File: src/rtl/cg_ctrl_pkg.sv
// cg_ctrl_pkg: shared types and constants for the clock-gating controller.
//   cg_state_e  - per-channel FSM state (OFF, WAKE, ON, IDLE)
//   WAKE_CNT_W  - width of the wake-up delay counter
//   STAT_W      - width of each per-channel wake-event counter
package cg_ctrl_pkg;

  typedef enum logic [1:0] {
    OFF  = 2'd0,
    WAKE = 2'd1,
    ON   = 2'd2,
    IDLE = 2'd3
  } cg_state_e;

  localparam int WAKE_CNT_W = 3;
  localparam int STAT_W     = 16;

endpackage

File: src/rtl/cg_ctrl_if.sv
// cg_ctrl_if: request/status bundle between the DMA channels and cg_ctrl.
//   ch_req   - per-channel clock request (level)
//   ch_busy  - per-channel activity, keeps the clock alive like ch_req
//   idle_thr - shared idle timeout, sampled on IDLE entry
//   ch_ack   - clock running and stable
//   ch_gated - channel is in OFF
// modport master: the channel side; modport slave: the controller.
interface cg_ctrl_if #(
  parameter int N_CH   = 4,
  parameter int IDLE_W = 8
);
  logic [N_CH-1:0]   ch_req;
  logic [N_CH-1:0]   ch_busy;
  logic [IDLE_W-1:0] idle_thr;
  logic [N_CH-1:0]   ch_ack;
  logic [N_CH-1:0]   ch_gated;

  modport master (output ch_req, ch_busy, idle_thr, input ch_ack, ch_gated);
  modport slave  (input ch_req, ch_busy, idle_thr, output ch_ack, ch_gated);
endinterface

File: src/rtl/cg_chan_fsm.sv
// cg_chan_fsm: one channel's gating FSM, wake/idle counters and optional
// wake-event statistics.
//   clk, rst_n - clock, synchronous active-low reset
//   act        - ch_req | ch_busy for this channel
//   idle_thr   - idle timeout, captured on IDLE entry
//   en         - registered gate enable
//   ack        - registered clock-stable flag
//   gated      - registered "in OFF" flag
//   wake_cnt   - saturating OFF->WAKE counter (tied to 0 unless
//                CG_CTRL_STATS_EN is defined)
module cg_chan_fsm
  import cg_ctrl_pkg::*;
#(
  parameter int IDLE_W   = 8,
  parameter int WAKE_CYC = 2
) (
  input  logic              clk,
  input  logic              rst_n,
  input  logic              act,
  input  logic [IDLE_W-1:0] idle_thr,
  output logic              en,
  output logic              ack,
  output logic              gated,
  output logic [STAT_W-1:0] wake_cnt
);
  cg_state_e             state;
  logic [WAKE_CNT_W-1:0] wcnt;
  logic [IDLE_W-1:0]     icnt;

  always_ff @(posedge clk) begin
    if (!rst_n) begin
      state <= OFF;
      en    <= 1'b0;
      ack   <= 1'b0;
      gated <= 1'b1;
      wcnt  <= '0;
      icnt  <= '0;
    end else begin
      case (state)
        OFF: if (act) begin
          state <= WAKE;
          en    <= 1'b1;
          gated <= 1'b0;
          wcnt  <= WAKE_CNT_W'(WAKE_CYC - 1);
        end
        // act dropping here is ignored: the wake always completes to ON
        WAKE: if (wcnt == '0) begin
          state <= ON;
          ack   <= 1'b1;
        end else begin
          wcnt <= wcnt - 1'b1;
        end
        ON: if (!act) begin
          if (idle_thr == '0) begin
            state <= OFF;
            en    <= 1'b0;
            ack   <= 1'b0;
            gated <= 1'b1;
          end else begin
            state <= IDLE;
            icnt  <= idle_thr;
          end
        end
        // activity wins over expiry in the same cycle
        IDLE: if (act) begin
          state <= ON;
        end else if (icnt == '0) begin
          state <= OFF;
          en    <= 1'b0;
          ack   <= 1'b0;
          gated <= 1'b1;
        end else begin
          icnt <= icnt - 1'b1;
        end
        default: state <= OFF;
      endcase
    end
  end

`ifdef CG_CTRL_STATS_EN
  always_ff @(posedge clk) begin
    if (!rst_n)
      wake_cnt <= '0;
    else if (state == OFF && act && wake_cnt != '1)
      wake_cnt <= wake_cnt + STAT_W'(1);
  end
`else
  assign wake_cnt = '0;
`endif
endmodule

File: src/rtl/v_cg.sv
// v_cg: latch-based clock gate cell.
//   clk       - free-running clock
//   clk_en    - registered enable (changes only after rising edges)
//   test_mode - forces the gate transparent
//   clk_out   - gated clock
// The enable is captured while clk is low and held through the high phase,
// so a high pulse is either fully passed or fully suppressed.
module v_cg (
  input  logic clk,
  input  logic clk_en,
  input  logic test_mode,
  output logic clk_out
);
  logic en_l;

  always_latch begin
    if (!clk) en_l <= clk_en | test_mode;
  end

  assign clk_out = clk & en_l;
endmodule

File: src/rtl/cg_ctrl.sv
// cg_ctrl: multi-channel automatic clock-gating controller.
//   clk, rst_n - clock, synchronous active-low reset
//   test_mode  - forces all gates transparent (FSMs unaffected)
//   bus        - cg_ctrl_if.slave: ch_req, ch_busy, idle_thr in; ch_ack,
//                ch_gated out
//   clk_out    - per-channel gated clocks
//   wake_cnt   - per-channel wake-event counters
// Optional feature macro: CG_CTRL_STATS_EN (enables wake_cnt counting;
// otherwise wake_cnt reads 0, port list unchanged).
module cg_ctrl
  import cg_ctrl_pkg::*;
#(
  parameter int N_CH     = 4,
  parameter int IDLE_W   = 8,
  parameter int WAKE_CYC = 2
) (
  input  logic                         clk,
  input  logic                         rst_n,
  input  logic                         test_mode,
  cg_ctrl_if.slave                     bus,
  output logic [N_CH-1:0]              clk_out,
  output logic [N_CH-1:0][STAT_W-1:0]  wake_cnt
);
  logic [N_CH-1:0] en;
  logic [N_CH-1:0] ack;
  logic [N_CH-1:0] gated;

  for (genvar i = 0; i < N_CH; i++) begin : g_ch
    cg_chan_fsm #(
      .IDLE_W  (IDLE_W),
      .WAKE_CYC(WAKE_CYC)
    ) u_fsm (
      .clk     (clk),
      .rst_n   (rst_n),
      .act     (bus.ch_req[i] | bus.ch_busy[i]),
      .idle_thr(bus.idle_thr),
      .en      (en[i]),
      .ack     (ack[i]),
      .gated   (gated[i]),
      .wake_cnt(wake_cnt[i])
    );

    v_cg u_cg (
      .clk      (clk),
      .clk_en   (en[i]),
      .test_mode(test_mode),
      .clk_out  (clk_out[i])
    );
  end

  assign bus.ch_ack   = ack;
  assign bus.ch_gated = gated;
endmodule

File: src/flat_wrapper.sv
// flat-port wrapper written by rule: the top's interface ports become plain ports
module cg_ctrl_flat import cg_ctrl_pkg::*;
#(
  parameter int N_CH     = 4,
  parameter int IDLE_W   = 8,
  parameter int WAKE_CYC = 2
)
  (clk, rst_n, test_mode, clk_out, wake_cnt, bus_ch_req, bus_ch_busy, bus_idle_thr, bus_ch_ack, bus_ch_gated);
  cg_ctrl_if #(.N_CH(N_CH), .IDLE_W(IDLE_W)) bus_i ();
  input  logic clk;
  input  logic rst_n;
  input  logic test_mode;
  output logic [N_CH-1:0] clk_out;
  output logic [N_CH-1:0][STAT_W-1:0] wake_cnt;
  input wire logic [$bits(bus_i.ch_req)-1:0] bus_ch_req;
  input wire logic [$bits(bus_i.ch_busy)-1:0] bus_ch_busy;
  input wire logic [$bits(bus_i.idle_thr)-1:0] bus_idle_thr;
  output wire logic [$bits(bus_i.ch_ack)-1:0] bus_ch_ack;
  output wire logic [$bits(bus_i.ch_gated)-1:0] bus_ch_gated;
  assign bus_i.ch_req = bus_ch_req;
  assign bus_i.ch_busy = bus_ch_busy;
  assign bus_i.idle_thr = bus_idle_thr;
  assign bus_ch_ack = bus_i.ch_ack;
  assign bus_ch_gated = bus_i.ch_gated;
  cg_ctrl #(.N_CH(N_CH), .IDLE_W(IDLE_W), .WAKE_CYC(WAKE_CYC)) u_core (.clk(clk), .rst_n(rst_n), .test_mode(test_mode), .bus(bus_i), .clk_out(clk_out), .wake_cnt(wake_cnt));
endmodule
File: config.mk
export PLATFORM = asap7
export DESIGN_NAME = cg_ctrl_flat
export DESIGN_NICKNAME = d
export VERILOG_FILES = /design/src/rtl/cg_ctrl_pkg.sv /design/src/rtl/cg_ctrl_if.sv /design/src/rtl/cg_chan_fsm.sv /design/src/rtl/v_cg.sv /design/src/rtl/cg_ctrl.sv /design/src/flat_wrapper.sv
export SDC_FILE = /design/constraint.sdc
export NUM_CORES = 1
export LEC_CHECK = 0
export ABC_AREA = 1
export BUFFER_PORTS_ARGS = -buffer_cell BUFx2_ASAP7_75t_R
export CELL_PAD_IN_SITES_DETAIL_PLACEMENT = 1
export CELL_PAD_IN_SITES_GLOBAL_PLACEMENT = 1
export CORE_AREA = 0.5 0.5 13.4 13.6
export CORNER = BC
export DETAILED_ROUTE_END_ITERATION = 12
export DIE_AREA = 0 0 13.9 14.1
export PLACE_DENSITY_LB_ADDON = 0.1
export SETUP_SLACK_MARGIN = 5.0
export SYNTH_ARGS = -nofsm -noshare
export SYNTH_HDL_FRONTEND = slang
export SYNTH_SLANG_ARGS = --single-unit
export TNS_END_PERCENT = 10
File: constraint.sdc
# times in ps, capacitances in fF
create_clock -name clk -period 450 [get_ports clk]
set_clock_uncertainty 15 [all_clocks]
set_input_delay 112.5 -clock clk [delete_from_list [all_inputs] [get_ports clk]]
set_output_delay 112.5 -clock clk [all_outputs]
set_load 5 [all_outputs]
Word-level counts from Yosys, hierarchy flattened. Index checks and enable logic that the tools add are counted.

Output and inout bits: 76. Logic and storage cells: 257. Bits in registers: 64. Input port bits: 19. Latch bits: 4.

Add/subtract/negate cells: 8. Bitwise gates (word level): 12. Muxes and demuxes: 108. Eq/ne operators: 52. Reduce and logical (&&, ||, !) cells: 49.

Operators with widths (count): 8-bit 2-to-1 mux (13); 2-bit inequality test (second input constant) (33); 8-bit one-hot mux with 2 select lines (4); 6-bit AND reduction (8); 1-bit 2-to-1 mux (42); 2-bit 2-to-1 mux (21); 8-bit zero test (5); 1-bit one-hot mux with 3 select lines (12); 2-bit one-hot mux with 4 select lines (4); 8-bit by 1-bit subtractor with 8-bit output (second input constant) (4); 3-bit 2-to-1 mux (8); 3-bit one-hot mux with 2 select lines (4); 3-bit nonzero test (8); 5-bit AND reduction (4); 2-bit == test (second input constant) (8); 4-bit AND reduction (4); 2-bit nonzero test (8); 3-bit zero test (4); 3-bit inequality test (second input constant) (4); 3-bit AND reduction (4); 3-bit by 1-bit subtractor with 3-bit output (second input constant) (4); 2-bit by 1-bit == test with 1-bit output (second input constant) (4); 2-bit zero test (4); 1-bit bitwise OR (8); 2 further kinds (7).

Depth between registers and ports, before layout. Gate-level depths: netlist of the first run.

Depth in word-level cells: 4. Gate-level depth with buffers: 11. Gate-level depth less buffers: 10.

Hierarchy. From an unflattened synthesis of the first run, not the netlist that was laid out.

Cell total of the unflattened synthesis: 713. Area, all modules: 79.403 µm².

By module, submodules not included: cg_chan_fsm at u_core.g_ch[1].u_fsm ... (times used 3, cells each 171, seq. area each 4.666 µm², area an instance 19.085 µm²); cg_chan_fsm at u_core.g_ch[0].u_fsm (times used 1, cells each 168, seq. area each 4.666 µm², area an instance 18.590 µm²); v_cg (times used 4, cells each 5, seq. area each 0.000 µm², area an instance 0.627 µm²); cg_ctrl (times used 1, cells each 12, seq. area each 0.000 µm², area an instance 1.050 µm²).

==> impl_metrics.yaml, run 1 <==
clock_tree:
  clk-insertion-delay-late_ps: 65
  postCtsResizedCells: 12
  cts_hold_repair.buffers: 0
  post-cts-setup-buffers: 0
  tritoncts: "done"
  clk_transition_reported_paths_ps: 19
timing:
  worst-slew-pin-transition_ps: 102
  final_setup_tns_ps: -126
  max_slew_violation_count: 0
  timing.final.ws_setup_ps: -32.1
  number_of_setup_violations_in_the_final_report: 8
  report.final.hold_viol_count: 0
  rsz0062_at_grt: "true"
  relSlewSlack_pct: 68.0
setup_path:
  cp.buffers_inverters: 1
  endpoint_kind: "output port"
  critical_path.max_fanout: 1
  worst-endpoint-required_ps: 323
  worstPathCellList: "AND2x2 > BUFx6f"
  arrival_ps: 355
  start_kind: "latch"
  worst_path_max_delay_cell: "DLLx1_ASAP7_75t_R"
  cpLargestDelayFamily: "latches"
  crit_path_max_incr_delay_ps: 33
  timing.setup.critical_path_class: "latch to output port"
power_and_ir_drop:
  power_uw: 1130
  vdd_ir_drop_max_mv: 2.83
  power.density_nw_per_um2: 14900
  leakagePower_uw: 0.0440
synthesis:
  count_of_warnings_emitted_by_yosys: 1
  synth_cell_type_count: 34
  postSynthCellCount: 663
  syn_avg_cell_area_um2: 0.110
  syn-cell-area_um2: 73.1
  post_synthesis_register_bit_count: 68
cells_and_area:
  final_layout_size_suffix_gt1_share_pct: 19.7
  final_nets: 700
  areaGrowthSynthToFinish_pct: 3.95
  post_layout_nonfiller_instances: 782
  n_antenna_cell: 0
  final_cell_area_um2: 76.0
routing:
  post-route-drc-count: 0
  route.detailed.vias_per_inst: 5.95
  drt_pass1_iterations: 2
  drt-wirelength-per-cell_um: 1.66
  detail-route-antenna-nets: 0
  detailroute.via_count: 4650
  drt_wl_total_um: 1300
  detailedRoute.firstIterationViolations: 42
place:
  place_area_um2: 73.7
  dp.final_hpwl_um: 990
  gpl.final_weighted_congestion: 0.540
  placed_instance_count: 762
  placement.io_buffers: 30
floorplan:
  rows: 48
  die_w_um: 13.9
  fp.dieH_um: 14.1
  pin_count: 95
  initial_utilization_pct: 43.9
  design.die.area_um2: 196
  core_area_um2: 167
outcome:
  violated_checks: "negative setup slack"
  run_status: "finished with violations"
grt:
  globalRouteOverflowTotal: 0
  gr-usage-all-layers_pct: 8.81
  grt_start_max_net_pins: 25
  via_count_of_the_first_global_routing_pass: 4866
  first_pass_grt_wire_length_um: 2160
worst_hold_path:
  worstHoldPathType: "flop to flop"
flow_run:
  count_of_maximum_capacitance_violations: 0
==> layout make-up <==
cell class | instances | area [um2]
tie cells | 64 | 2.80
clock buffers | 20 | 2.29
flip-flops and latches | 68 | 19.5
fillers | 1195 | 90.6
multi-input cells | 406 | 41.8
clock inverters | 4 | 0.292
repair buffers | 29 | 2.22
well taps | 96 | 2.80
inverters | 95 | 4.26
==> through the flow <==
step                      utilization (%)  setup slack, ps  hold WS [ps]
after CTS                            45.6            -35.1          20.5
after global placement               44.3             38.3          19.8
after detailed placement             44.3             37.4          20.3
after floorplan                         -             38.4          19.0
final                                45.6            -32.1          20.3
after global routing                 45.6            -37.6          21.4
==> flip-flops by register name, summed over array words and instances, names as in the netlist <==
signal and cells:
u_core.g_ch.u_fsm.icnt 32, u_core.g_ch.u_cg.en_l 4, u_core.g_ch.u_fsm.wcnt 12, u_core.g_ch.u_fsm.gated 4, u_core.g_ch.u_fsm.ack 4, u_core.g_ch.u_fsm.state 8
u_core.g_ch.u_fsm.en 4
==> path summary, 6_finish.rpt <==
check | start | end | slack [ps] | cells past startpoint
worst max-delay path | u_core.g_ch[2].u_cg.en_l | clk_out[2] | -32 | 2
worst min-delay path | u_core.g_ch[2].u_fsm.gated | u_core.g_ch[2].u_fsm.gated | 20 | 1
worst max register to register | u_core.g_ch[2].u_fsm.en | u_core.g_ch[2].u_cg.en_l | 151 | 1
worst min register to register | u_core.g_ch[2].u_fsm.gated | u_core.g_ch[2].u_fsm.gated | 20 | 1
==> cell usage in the layout (no fill, tap or decap), types with 3 or more instances in the layout <==
master and instances:
AOI211x1_ASAP7_75t_R 4, OR2x2_ASAP7_75t_R 5, TIELOx1_ASAP7_75t_R 64, DFFHQNx1_ASAP7_75t_R 64, AND2x2_ASAP7_75t_R 24, AO221x1_ASAP7_75t_R 3
AND3x1_ASAP7_75t_R 5, OA21x2_ASAP7_75t_R 9, NOR2x2_ASAP7_75t_R 11, OA211x2_ASAP7_75t_R 4, BUFx6f_ASAP7_75t_R 5, XOR2x2_ASAP7_75t_R 7
NOR2x1_ASAP7_75t_R 87, INVx2_ASAP7_75t_R 7, AOI21x1_ASAP7_75t_R 51, AO21x1_ASAP7_75t_R 39, BUFx4_ASAP7_75t_R 13, OAI21x1_ASAP7_75t_R 40
INVx1_ASAP7_75t_R 88, DLLx1_ASAP7_75t_R 4, BUFx2_ASAP7_75t_R 28, NAND2x2_ASAP7_75t_R 10, NAND2x1_ASAP7_75t_R 85, NAND3x1_ASAP7_75t_R 9
INVx3_ASAP7_75t_R 4
==> cells in the mapped netlist <==
cell                  count  area, um2
AND2x2_ASAP7_75t_R       24       2.10
AND3x1_ASAP7_75t_R        5      0.437
AND4x1_ASAP7_75t_R        2      0.204
AO21x1_ASAP7_75t_R       39       3.41
AO21x2_ASAP7_75t_R        2      0.204
AO221x1_ASAP7_75t_R       3      0.437
AOI211x1_ASAP7_75t_R      4      0.700
AOI21x1_ASAP7_75t_R      51       5.95
AOI22x1_ASAP7_75t_R       1      0.146
BUFx12f_ASAP7_75t_R       2      0.525
BUFx2_ASAP7_75t_R        84       6.12
BUFx3_ASAP7_75t_R         3      0.262
BUFx5_ASAP7_75t_R         1      0.117
BUFx6f_ASAP7_75t_R        3      0.437
DFFHQNx1_ASAP7_75t_R     64       18.7
DLLx1_ASAP7_75t_R         4      0.875
INVx1_ASAP7_75t_R        88       3.85
INVx2_ASAP7_75t_R         7      0.408
NAND2x1_ASAP7_75t_R      85       7.44
NAND2x2_ASAP7_75t_R      10       1.46
NAND3x1_ASAP7_75t_R       9       1.44
NOR2x1_ASAP7_75t_R       87       7.61
NOR2x2_ASAP7_75t_R       11       1.60
NOR3x1_ASAP7_75t_R        2      0.321
OA211x2_ASAP7_75t_R       4      0.467
OA21x2_ASAP7_75t_R        9      0.919
OA22x2_ASAP7_75t_R        1      0.146
OAI21x1_ASAP7_75t_R      40       4.67
OR2x2_ASAP7_75t_R         5      0.437
OR3x1_ASAP7_75t_R         2      0.175
OR4x1_ASAP7_75t_R         1      0.102
TIELOx1_ASAP7_75t_R       1     0.0437
XNOR2x2_ASAP7_75t_R       2      0.321
XOR2x2_ASAP7_75t_R        7       1.12
==> cells by family after synthesis <==
family / count (synthesis) / synth area share [%]
DFF: 64 / 25.5
buffers and inverters: 188 / 16.0
latches: 4 / 1.20
xor gates and xnor gates: 9 / 1.97
other: 1 / 0.0598
AOI/OAI and AO/OA: 154 / 23.3
and+or+nand+nor: 243 / 31.9
==> per-layer routing <==
metal | vias up | track usage (%) | routed length, um
M7 | - | 0 | 0
M6 | 0 | 0 | 0
M5 | 0 | 4.62 | 60
M4 | 75 | 2.94 | 57
M3 | 134 | 17.3 | 644
M2 | 2472 | 18.2 | 538
M1 | 1969 | - | -
==> power by group <==
group / total [uW] / internal [uW] / switching, uW
Sequential: 355 / 303 / 51.7
Clock: 245 / 126 / 120
Combinational: 530 / 196 / 334
Note: power is estimated with default switching activity, not from simulation.
==> run 2, diff against run 1 <==
==> constraint.sdc (replaced) <==
# times in ps, capacitances in fF
create_clock -name clk -period 600 [get_ports clk]
set_clock_uncertainty 15 [all_clocks]
set_input_delay 150 -clock clk [delete_from_list [all_inputs] [get_ports clk]]
set_output_delay 150 -clock clk [all_outputs]
set_load 5 [all_outputs]
==> run 2 against run 1 <==
- the run now ends clean
- die area did not move
- largest cell class unchanged
- non-clock buffer count decreased by 1
- register-to-register slack better by 73 ps
- critical path type unchanged
- cell area grew 0.82%
- worst setup slack better by 39 ps
==> impl_metrics.yaml, run 2 (same netlist as run 1, synthesis figures left out) <==
outcome:
  run_status: "completed"
floorplan:
  core_area_um2: 167
  fp.dieH_um: 14.1
  design.die.area_um2: 196
  rows: 48
  die_w_um: 13.9
  pin_count: 95
  initial_utilization_pct: 43.9
routing:
  detailedRoute.firstIterationViolations: 60
  detail-route-antenna-nets: 0
  drt_wl_total_um: 1320
  detailroute.via_count: 4696
  m4_wirelength_um: 75
  route.detailed.vias_per_inst: 6.01
  post-route-drc-count: 0
  drt-wirelength-per-cell_um: 1.69
  detail_route.wirelength.m2_um: 530
  drt_pass1_iterations: 3
  routed-wl-m3_um: 655
setup_path:
  worstReg2RegEnd: "u_core.g_ch[0].u_cg.en_l"
  reg2regPathDepth: 1
  worst-endpoint-required_ps: 435
  endpoint_kind: "output port"
  critical_path.max_fanout: 1
  ff2ff_setup_slack_ps: 224
  timing.setup.critical_path_class: "latch to output port"
  worst_path_max_delay_cell: "DLLx1_ASAP7_75t_R"
  start_kind: "latch"
  crit_path_max_incr_delay_ps: 32
  rr_startpoint: "u_core.g_ch[0].u_fsm.en"
  worstPathCellList: "AND2x2 > BUFx6f"
  arrival_ps: 429
grt:
  gr-usage-all-layers_pct: 8.82
  first_pass_grt_wire_length_um: 2150
  globalRouteOverflowTotal: 0
  grt_start_max_net_pins: 22
  via_count_of_the_first_global_routing_pass: 4822
cells_and_area:
  areaGrowthSynthToFinish_pct: 4.81
  multi_input_area_um2: 41.8
  largest_register_ff_count: 32
  post_layout_nonfiller_instances: 781
  n_fill_cell: 1202
  n_antenna_cell: 0
  layout_commonest_cell: "INVx1_ASAP7_75t_R"
  seq_area_um2: 19.5
  largestRegisters: "u_core.g_ch.u_fsm.icnt x32, u_core.g_ch.u_fsm.wcnt x12, u_core.g_ch.u_fsm.state x8"
  finish.utilization_pct: 46.0
  most-common-layout-cells: "INVx1_ASAP7_75t_R (88), NOR2x1_ASAP7_75t_R (87), NAND2x1_ASAP7_75t_R (85), TIELOx1_ASAP7_75t_R (64), DFFHQNx1_ASAP7_75t_R (64)"
  final_nets: 699
  final_layout_size_suffix_gt1_share_pct: 19.6
  registers.top_by_ff_count: "u_core.g_ch.u_fsm.icnt"
power_and_ir_drop:
  power.density_nw_per_um2: 11700
  vdd_ir_drop_max_mv: 1.98
  p_seq_share_pct: 29.7
  cell_internal_pwr_uw: 514
  switching_power_uw: 381
  leakagePower_uw: 0.0447
  power_frac_comb_pct: 44.4
  power.switching_fraction_pct: 42.6
  pwr-share-clk_pct: 25.8
clock_tree:
  clk_transition_reported_paths_ps: 17
  clk-insertion-delay-late_ps: 66
  tritoncts: "done"
  post-cts-setup-buffers: 0
  cts_hold_repair.buffers: 0
worst_hold_path:
  worstHoldPathType: "flop to flop"
  start_point_of_the_worst_min_delay_path: "u_core.g_ch[2].u_fsm.gated"
  holdPathStages: 1
  min_delay_worst_endpoint: "u_core.g_ch[2].u_fsm.gated"
timing:
  relSlewSlack_pct: 68.3
  whs_ps: 20.9
  final_setup_tns_ps: 0
  rsz0062_at_grt: "true"
  timing.final.ws_setup_ps: 6.47
  max_slew_violation_count: 0
  number_of_setup_violations_in_the_final_report: 0
  report.final.hold_viol_count: 0
  worst-slew-pin-transition_ps: 101
place:
  dp.final_hpwl_um: 990
  dp_slack_ps: 75.2
  placed_instance_count: 761
  gpl.final_weighted_congestion: 0.530
  placement.io_buffers: 30
flow_run:
  count_of_maximum_capacitance_violations: 0
==> run 2: changes by cell type in the layout (fill, tap and decap cells not counted), sizes merged <==
cell / previous run / this run
INV: 99 / 96
BUF: 49 / 51
==> run 2: power groups by stage <==
stage	Sequential, uW	Clock [uW]	Combinational, uW
finish	266	231	398
global route	269	241	419
CTS	267	234	401
detailed placement	273	29.3	400
global placement	273	29.3	395
floorplan	264	29.3	392
==> run 2: worst max path at each step <==
| stage | end | startpoint | cells past startpoint | slack (ps) |
|---|---|---|---|---|
| after floorplan | clk_out[0] | u_core.g_ch[0].u_cg.en_l | 2 | 76 |
| after global placement | clk_out[0] | u_core.g_ch[0].u_cg.en_l | 2 | 76 |
| after detailed placement | clk_out[0] | u_core.g_ch[0].u_cg.en_l | 2 | 75 |
| after CTS | clk_out[2] | u_core.g_ch[2].u_cg.en_l | 2 | 1 |
| after global routing | clk_out[0] | u_core.g_ch[0].u_cg.en_l | 2 | -0.2 |
| final | clk_out[2] | u_core.g_ch[2].u_cg.en_l | 2 | 6 |
==> run 2: repair_timing <==
item | in CTS | in global routing
hold endpoints to repair | 0 | 0
endpoints found under the setup margin | 8 | 8
pin swaps | 4 | 4
gates resized for setup | 12 | 0
==> run 2: through the flow <==
step,total power (uW),area [um2]
2_1_floorplan,685,75.9
5_1_grt,929,76.6
3_5_place_dp,702,73.6
3_3_place_gp,697,73.6
6_report,896,76.6
4_1_cts,901,76.6
==> run 2: worst max-delay path, delay by kind of cell (launching register included) <==
kind	cells	cell delay [ps]
buf+inv	1	13
latches	1	32
simple gates	1	15
==> run 2: area by class of cell <==
| cell class | count | share of cell area [%] |
|---|---|---|
| Inverter | 95 | 5.56 |
| Sequential cell | 68 | 25.5 |
| Timing Repair Buffer | 28 | 2.70 |
| Clock inverter | 1 | 0.0951 |
| Multi-Input combinational cell | 406 | 54.6 |
| Tie cell | 64 | 3.65 |
| Tap cell | 96 | 3.65 |
| Clock buffer | 23 | 4.28 |
==> run 2: per-layer routing <==
metal  GRT usage [%]  vias up  share of wire (%)
M4              3.40       74                5.7
M5              4.00        0                4.2
M1                 -     1967                  -
M7                 0        -                  0
M2              18.2     2496                 40
M3              17.5      159                 50
M6                 0        0                  0
